==> src/rtl/mux4_pkg.sv <==
// Shared constants and helpers for the 4-to-1 round-robin streaming mux.
package mux4_pkg;
   localparam int NCH   = 4;
   localparam int SEL_W = 2;

   // NCH is a power of two, so the SEL_W-bit add wraps 3 -> 0 by itself.
   function automatic logic [SEL_W-1:0] rr_next(input logic [SEL_W-1:0] idx);
      return SEL_W'(idx + 1'b1);
   endfunction
endpackage

==> src/rtl/rr_arbiter4.sv <==
// Rotating-priority arbiter: scans req starting at ptr and grants the first
// requester. The pointer moves past the winner only on an actual transfer.
module rr_arbiter4
   import mux4_pkg::*;
(
   input  logic             clk,
   input  logic             rst_n,
   input  logic [NCH-1:0]   req,
   input  logic             advance,
   input  logic [SEL_W-1:0] advance_idx,
   output logic             grant_valid,
   output logic [SEL_W-1:0] grant_idx
);

   logic [SEL_W-1:0] ptr_q, ptr_d;
   logic [SEL_W-1:0] idx;

   assign ptr_d = advance ? rr_next(advance_idx) : ptr_q;

   always_ff @(posedge clk or negedge rst_n) begin
      if (!rst_n) ptr_q <= '0;
      else        ptr_q <= ptr_d;
   end

   // Walk from the farthest offset back to ptr so the nearest requester wins.
   always_comb begin
      grant_valid = 1'b0;
      grant_idx   = ptr_q;
      idx         = '0;
      for (int i = NCH - 1; i >= 0; i--) begin
         idx = SEL_W'(ptr_q + SEL_W'(i));
         if (req[idx]) begin
            grant_valid = 1'b1;
            grant_idx   = idx;
         end
      end
   end

endmodule

==> src/rtl/mux4_rr.sv <==
// 4-to-1 valid/ready stream merger with round-robin arbitration and a
// registered output carrying the source channel index.
module mux4_rr
   import mux4_pkg::*;
#(
   parameter int WIDTH = 8
) (
   input  logic                 clk,
   input  logic                 rst_n,
   input  logic [NCH*WIDTH-1:0] in_data,
   input  logic [NCH-1:0]       in_valid,
   output logic [NCH-1:0]       in_ready,
   output logic [WIDTH-1:0]     out_data,
   output logic [SEL_W-1:0]     out_sel,
   output logic                 out_valid,
   input  logic                 out_ready
);

   logic             load_en;
   logic             xfer;
   logic             grant_valid;
   logic [SEL_W-1:0] grant_idx;

   logic [WIDTH-1:0] data_q, data_d;
   logic [SEL_W-1:0] sel_q, sel_d;
   logic             valid_q, valid_d;

   rr_arbiter4 u_arb (
      .clk         (clk),
      .rst_n       (rst_n),
      .req         (in_valid),
      .advance     (xfer),
      .advance_idx (grant_idx),
      .grant_valid (grant_valid),
      .grant_idx   (grant_idx)
   );

   // Output slot is free when empty or being drained this cycle.
   assign load_en = ~valid_q | out_ready;
   assign xfer    = load_en & grant_valid & rst_n;

   always_comb begin
      in_ready = '0;
      if (xfer) in_ready[grant_idx] = 1'b1;
   end

   always_comb begin
      data_d  = data_q;
      sel_d   = sel_q;
      valid_d = valid_q;
      if (xfer) begin
         data_d  = in_data[int'(grant_idx)*WIDTH +: WIDTH];
         sel_d   = grant_idx;
         valid_d = 1'b1;
      end else if (load_en) begin
         valid_d = 1'b0;
      end
   end

   always_ff @(posedge clk or negedge rst_n) begin
      if (!rst_n) begin
         data_q  <= '0;
         sel_q   <= '0;
         valid_q <= 1'b0;
      end else begin
         data_q  <= data_d;
         sel_q   <= sel_d;
         valid_q <= valid_d;
      end
   end

   assign out_data  = data_q;
   assign out_sel   = sel_q;
   assign out_valid = valid_q;

endmodule

==> config.mk <==
export PLATFORM = ihp-sg13g2
export DESIGN_NAME = mux4_rr
export DESIGN_NICKNAME = d
export VERILOG_FILES = /design/src/rtl/mux4_pkg.sv /design/src/rtl/rr_arbiter4.sv /design/src/rtl/mux4_rr.sv
export SDC_FILE = /design/constraint.sdc
export NUM_CORES = 1
export LEC_CHECK = 0
export CORE_AREA = 18 18 81 84
export CTS_CLUSTER_DIAMETER = 40
export DETAILED_ROUTE_END_ITERATION = 10
export DIE_AREA = 0 0 99 102
export DONT_BUFFER_PORTS = 1
export GPL_TIMING_DRIVEN = 1
export HOLD_SLACK_MARGIN = 0.05
export PLACE_DENSITY = 0.67
export SETUP_SLACK_MARGIN = 0.2
export SYNTH_ARGS = -nofsm -noshare
export SYNTH_HDL_FRONTEND = slang
export SYNTH_SLANG_ARGS = --single-unit
==> constraint.sdc <==
create_clock -name clk -period 4.16 [get_ports clk]
set_input_delay 1.248 -clock clk [delete_from_list [all_inputs] [get_ports clk]]
set_output_delay 1.248 -clock clk [all_outputs]
set_load 0.1 [all_outputs]
==> metrics.log, run 1 <==
INFO  metric status = finished clean
INFO  metric clkLatencyLatePin = about 180 ps
INFO  metric num_rows = 17
INFO  metric power.density = between 300 and 400 mW/mm^2
INFO  metric report.final.slew_viol_count = 0
INFO  metric grt_max_degree = 15
INFO  metric gp_congestion = 0.567
INFO  metric max_cap_violations = 0
INFO  metric initialDrtViolationCount = between 60 and 70
INFO  metric endpoint_kind = output pin
INFO  metric critical_path.max_fanout = 8
INFO  metric crit_type = in -> out
INFO  metric fraction_of_final_layout_cells_sized_beyond_drive_strength_1 = 0.0357
INFO  metric antenna_left = 0
INFO  metric drv_fanout = 0
INFO  metric globalRoute.totalOverflow = 0
INFO  metric layout.filler_cells = 264
INFO  metric clock_tree.root_cell = buf_2
INFO  metric cts.clk_slew.worst_paths = 80 ps
INFO  metric numCtsBuffers = 3
INFO  metric worst_slew_margin_rel = 0.820
INFO  metric p_leak = 150 nW
INFO  metric cts_tree = done
INFO  metric dpl_cell_area = 0.00163 mm^2
INFO  metric total_die_area = 0.0101 mm^2
INFO  metric critical_path.startpoint = in_valid[0]
INFO  metric critical_path.endpoint = in_ready[3]
INFO  metric totalNegativeSetupSlack = 0 ps
INFO  metric clock_sinks = 13
INFO  metric grt_setup_unrepaired = no
INFO  metric cts.repair_timing.setup_buffer_count = 0
INFO  metric synth_area = 0.00162 mm^2
INFO  metric crit-reg2reg-launch = u_arb.ptr_q[1]
INFO  metric worst_slack = between 600 and 700 ps
INFO  metric worst_ir_drop_vdd = approximately 0.0016 V
INFO  metric cts_hold_buf = 0
INFO  metric critical_path.reg2reg.endpoint = out_data[7]
INFO  metric report.final.hold_viol_count = 0
INFO  metric worstMarginPinSlew = approximately 450 ps
INFO  metric postSynthRegisterBits = 13
INFO  metric design.portCount = 54
INFO  metric required = 2910 ps
INFO  metric synthesis.instances = 105
INFO  metric drcViolationCount = 0
INFO  metric hold_path_class = reg -> reg
INFO  metric first_global_vias = 838
INFO  metric r2r_slack = between 2000 and 3000 ps
INFO  metric route.detailed.wl_per_inst = between 30 and 40 um
INFO  metric post-route-cell-area = 0.00167 mm^2
INFO  metric die_x = 99 um
INFO  metric grt_first_pass_wirelength = 6110 um
INFO  metric ctsLongestPathBuffers = 2
INFO  metric routed_wl = 3980 um
INFO  metric post_cts.resized_instances = 0
INFO  metric dp_slack = 644 ps
INFO  metric floorplan.initialDensity = 0.405
INFO  metric postSynthNetCount = 144
INFO  metric final-setup-viol-count = 0
INFO  metric vias = approximately 800
INFO  metric finClkSkew = 7.32 ps
INFO  metric drt_first_pass_iters = 4
INFO  metric relative_area_change_from_synthesis_to_final_layout = 2.68%
INFO  metric nets = 152
INFO  metric arrival = 2250 ps
INFO  metric finalCritPeriodShare = 0.841
INFO  metric synth-seq-area-share = 0.393
INFO  metric layout.core_utilization = 0.415
INFO  metric postSynthAreaPerCell = 15.4 um^2
INFO  metric synthDistinctLibCells = 25
INFO  metric num_antenna_cells = 0
INFO  metric number_of_h_tree_levels = 1
INFO  metric dp_hpwl = 3340 um
INFO  metric depth_of_the_most_critical_reg_to_reg_path = 6
INFO  metric period_minus_slack = 3500 ps
INFO  metric grt_antenna_before_repair = 0
INFO  metric nWellTaps = 0
INFO  metric via_density_per_instance = 7.18
INFO  metric crit_path_start_kind = input port
INFO  metric port_buffers = 0
INFO  metric die-height = 102 um
INFO  metric max_freq = between 0.2 and 0.3 GHz
INFO  metric ys.flop_type = dfrbpq_1
INFO  metric core_area = 0.00401 mm^2
INFO  metric synth_warnings = 1
INFO  metric grt.total_usage = 0.0560
[how the worst min path moves through the flow]
stage / end / slack (ps) / cells past startpoint / start
2_1_floorplan: u_arb.ptr_q[0] / 320 / 2 / u_arb.ptr_q[0]
5_1_grt: u_arb.ptr_q[1] / 340 / 2 / u_arb.ptr_q[1]
6_report: u_arb.ptr_q[1] / 320 / 2 / u_arb.ptr_q[1]
4_1_cts: u_arb.ptr_q[1] / 320 / 2 / u_arb.ptr_q[1]
3_5_place_dp: u_arb.ptr_q[1] / 310 / 2 / u_arb.ptr_q[1]
3_3_place_gp: u_arb.ptr_q[1] / 300 / 2 / u_arb.ptr_q[1]
[sequential cells by signal, summed over array words and instances (netlist names)]
signal,count
u_arb.ptr_q,2
out_valid,1
out_sel,2
out_data,8
[per-stage QoR]
stage,std cells,total power [mW],hold slack [ps]
4_1_cts,112,0.540,323
2_1_floorplan,105,0.472,315
3_5_place_dp,108,0.500,306
6_report,112,0.537,323
3_3_place_gp,108,0.494,301
5_1_grt,112,0.561,339
[metal layers]
| metal | part of all wire | track usage | wire length [um] | vias up |
|---|---|---|---|---|
| Metal2 | 0.51 | 0.141 | 2050 | 384 |
| Metal1 | - | - | - | 403 |
| Metal4 | 0.014 | 0 | 55 | 0 |
| Metal5 | 0 | 0 | 0 | - |
| Metal3 | 0.47 | 0.0881 | 1880 | 17 |
[worst max-delay path, stage by stage]
cell and delay, ps:
mux2_1 110, a22oi_1 260, nand2_2 190, nor2_1 90, buf_1 350
[cell usage after synthesis (3+ instances only)]
library cell / instances / area, um^2
and3_1: 5 / 63.5
a21oi_1: 7 / 63.5
nor2b_1: 4 / 36.3
nor2_1: 6 / 43.5
a22oi_1: 7 / 75.9
dfrbpq_1: 13 / 637
o21ai_1: 8 / 72.6
a221oi_1: 7 / 102
mux4_1: 3 / 114
nand2b_1: 6 / 54.4
nand2_1: 4 / 29.0
mux2_1: 4 / 72.6
inv_1: 14 / 76.2
buf_1: 3 / 21.8
[final cells by class]
class	instances	area [um^2]	area share
multi-input combinational	72	855	0.513
timing repair buffer	9	65.3	0.0392
sequential	13	637	0.382
inverter	14	76.2	0.0458
clock inverter	1	5.44	0.00327
clock buffer	3	27.2	0.0163
[cells by family (layout without fill, tap and decap cells)]
| family | Yosys count | count (layout) | synth area share |
|---|---|---|---|
| multiplexers | 7 | 7 | 0.115 |
| buffers and inverters | 20 | 27 | 0.0806 |
| flip-flops | 13 | 13 | 0.393 |
| AND/OR/NAND/NOR | 34 | 34 | 0.202 |
| AO/OA/AOI/OAI | 31 | 31 | 0.209 |
[placed cells by master (no fill, tap or decap)]
| master | synthesis | layout |
|---|---|---|
| a21o_1 | 2 | 2 |
| nand2_2 | 1 | 1 |
| nand2b_1 | 6 | 6 |
| o21ai_1 | 8 | 8 |
| nor2b_1 | 4 | 4 |
| or3_1 | 1 | 1 |
| a22oi_1 | 7 | 7 |
| buf_2 | 2 | 3 |
| nor3_1 | 1 | 1 |
| nand3b_1 | 1 | 1 |
| nand3_1 | 1 | 1 |
| mux4_1 | 3 | 3 |
| inv_1 | 14 | 15 |
| buf_1 | 3 | 9 |
| a221oi_1 | 7 | 7 |
| or4_1 | 1 | 1 |
| and4_1 | 1 | 1 |
| and2_1 | 2 | 2 |
| and3_1 | 5 | 5 |
| nand2_1 | 4 | 4 |
| a21oi_1 | 7 | 7 |
| dfrbpq_1 | 13 | 13 |
| mux2_1 | 4 | 4 |
| nor2_1 | 6 | 6 |
[where the power goes]
group / internal (mW) / switching, mW / total, mW
clock: 0.0153 / 0.0264 / 0.0418
combinational: 0.0581 / 0.0764 / 0.135
sequential: 0.220 / 0.141 / 0.361
No activity file was read; power rests on OpenSTA's default activity.
==> run 2, diff against run 1 <==
clock period = 3.7 ns   (was 4.16 ns; I/O delays follow)
==> run 2 against run 1 <==
  * Clock skew is 3.8 ps lower
  * Core utilization increased by 0.32 points
  * Sequential cell count unchanged
  * Sequential share of layout area is 0.29 points lower
  * First-iteration DRC count decreased by 28%
  * Register-to-register slack worse by 480 ps
  * Worst setup slack worse by 90 ps
==> metrics.log, run 2 (synthesis gave the netlist of run 1 again) <==
INFO  metric die_x = 99 um (unchanged)
INFO  metric cts.clk_slew.worst_paths = 70 ps (about the same)
INFO  metric report.final.slew_viol_count = 0 (unchanged)
INFO  metric finalCritPeriodShare = 0.846
INFO  metric status = finished clean
INFO  metric grt_first_pass_wirelength = 5760 um (-5.7%)
INFO  metric fraction_of_final_layout_cells_sized_beyond_drive_strength_1 = 0.0714 (+0.0357)
INFO  metric grt_setup_unrepaired = no
INFO  metric finClkSkew = 3.54 ps (-3.78 ps)
INFO  metric max_freq = ~0.32 GHz
INFO  metric totalNegativeSetupSlack = 0 ps (unchanged)
INFO  metric hold_path_class = reg -> reg
INFO  metric power.density = 359 mW/mm^2 (+11%)
INFO  metric via_density_per_instance = 6.76 (-5.8%)
INFO  metric num_antenna_cells = 0 (unchanged)
INFO  metric number_of_h_tree_levels = 1 (unchanged)
INFO  metric crit_path_start_kind = input port
INFO  metric clock_sinks = 13 (unchanged)
INFO  metric netSwitchingPower = 0.272 mW (+11%)
INFO  metric layout.cells.non_filler = 112 (unchanged)
INFO  metric drt_first_pass_iters = 5 (+1)
INFO  metric num_rows = 17 (unchanged)
INFO  metric p_leak = 150 nW (about the same)
INFO  metric mostFrequentLayoutCells = 15 x inv_1, 13 x dfrbpq_1, 8 x o21ai_1
INFO  metric sw_frac_of_total = 0.451 (-0.00319)
INFO  metric initialDrtViolationCount = 47 (-28%)
INFO  metric relative_area_change_from_synthesis_to_final_layout = 3.47%
INFO  metric cts.repair_timing.setup_buffer_count = 0 (unchanged)
INFO  metric period_minus_slack = 3130 ps
INFO  metric sequential_group_share_of_total_power = 0.673 (about the same)
INFO  metric drcViolationCount = 0 (unchanged)
INFO  metric drv_fanout = 0 (unchanged)
INFO  metric dp_hpwl = 3170 um (-5.1%)
INFO  metric mostFrequentLayoutCell = inv_1
INFO  metric cts_tree = done
INFO  metric arrival = 2020 ps (-230 ps)
INFO  metric post_cts.resized_instances = 0 (unchanged)
INFO  metric clock_tree.root_cell = buf_2
INFO  metric grt_max_degree = 15 (unchanged)
INFO  metric place_inst = 108 (unchanged)
INFO  metric total_die_area = 0.0101 mm^2 (unchanged)
INFO  metric globalRoute.totalOverflow = 0 (unchanged)
INFO  metric routed_wl = 3730 um (-6.3%)
INFO  metric port_buffers = 0 (unchanged)
INFO  metric ctsLongestPathBuffers = 2 (unchanged)
INFO  metric clkLatencyLatePin = 170 ps (about the same)
INFO  metric grt.total_usage = 0.0519 (-0.00407)
INFO  metric route.detailed.wl_per_inst = 33.3 um (-6.3%)
INFO  metric vias = 757 (-5.8%)
INFO  metric final-setup-viol-count = 0 (unchanged)
INFO  metric crit_type = in -> out
INFO  metric comb_power_share = 0.251 (about the same)
INFO  metric design.portCount = 54 (unchanged)
INFO  metric numCtsBuffers = 3 (unchanged)
INFO  metric worst_ir_drop_vdd = 0.00308 V (+92%)
INFO  metric post-route-cell-area = 0.00168 mm^2 (+0.76%)
INFO  metric nets = 152 (unchanged)
INFO  metric max_cap_violations = 0 (unchanged)
INFO  metric antenna_left = 0 (unchanged)
INFO  metric first_global_vias = 805 (-3.9%)
INFO  metric largest_register_ffs = 8 (unchanged)
INFO  metric design_power_total = 0.603 mW (+12%)
INFO  metric die-height = 102 um (unchanged)
INFO  metric core_area = 0.00401 mm^2 (unchanged)
INFO  metric worstMarginPinSlew = 444 ps (-6.81 ps)
INFO  metric nWellTaps = 0 (unchanged)
INFO  metric endpoint_kind = output pin
INFO  metric worst_slew_margin_rel = 0.823 (+0.00271)
INFO  metric cts_hold_buf = 0 (unchanged)
INFO  metric critical_path.max_fanout = 7 (-1)
INFO  metric dpl_cell_area = 0.00165 mm^2 (+0.78%)
INFO  metric required = 2590 ps (-320 ps)
INFO  metric pwr-share-clk = 0.076 (-0.002)
INFO  metric gp_congestion = 0.577 (+1.9%)
INFO  metric floorplan.initialDensity = 0.405 (unchanged)
INFO  metric p_int = 0.331 mW (+13%)
INFO  metric grt_antenna_before_repair = 0 (unchanged)
INFO  metric report.final.hold_viol_count = 0 (unchanged)
==> run 2: layout make-up <==
| cell class | count | area, um^2 |
|---|---|---|
| Multi-Input combinational cell | 72 | 862 |
| Clock inverter | 1 | 5.44 |
| Clock buffer | 3 | 27.2 |
| Sequential cell | 13 | 637 |
| Inverter | 14 | 76.2 |
| Fill cell | 263 | 2330 |
| Timing Repair Buffer | 9 | 70.8 |
==> run 2: final timing paths <==
kind / end / start / cells past startpoint / slack, ps
hold reg to reg: u_arb.ptr_q[1] / u_arb.ptr_q[1] / 2 / 340
max in group asynchronous: out_data[3] / rst_n / 0 / 2650
hold / removal: u_arb.ptr_q[1] / u_arb.ptr_q[1] / 2 / 340
min in group asynchronous: out_data[5] / rst_n / 0 / 1030
setup / recovery: in_ready[1] / in_valid[1] / 4 / 570
setup reg to reg: out_data[7] / u_arb.ptr_q[1] / 6 / 2150
==> run 2: power groups by stage <==
stage	combinational, mW	sequential [mW]	clock, mW
after floorplan	0.132	0.400	0
after global placement	0.148	0.411	0
after detailed placement	0.152	0.411	0
after CTS	0.152	0.408	0.0475
after global routing	0.166	0.411	0.0537
final	0.151	0.406	0.0459
==> run 2: per-stage QoR <==
step | hold WS (ps) | setup slack [ps] | utilization
2_1_floorplan | 315 | 331 | -
3_3_place_gp | 301 | 569 | 0.410
3_5_place_dp | 317 | 546 | 0.410
4_1_cts | 340 | 546 | 0.419
5_1_grt | 363 | 457 | 0.419
6_report | 338 | 571 | 0.419
==> run 2: routing by layer <==
metal | part of all wire | up-vias | wire length (um) | track usage
Metal1 | - | 403 | - | -
Metal2 | 0.50 | 340 | 1880 | 0.131
Metal3 | 0.48 | 14 | 1790 | 0.0814
Metal4 | 0.015 | 0 | 57 | 0
Metal5 | 0 | - | 0 | 0
==> run 2: worst max-delay path, cell delays in order <==
cell and delay [ps]:
nor2b_1 100, a221oi_1 60, o21ai_1 290, and2_1 450
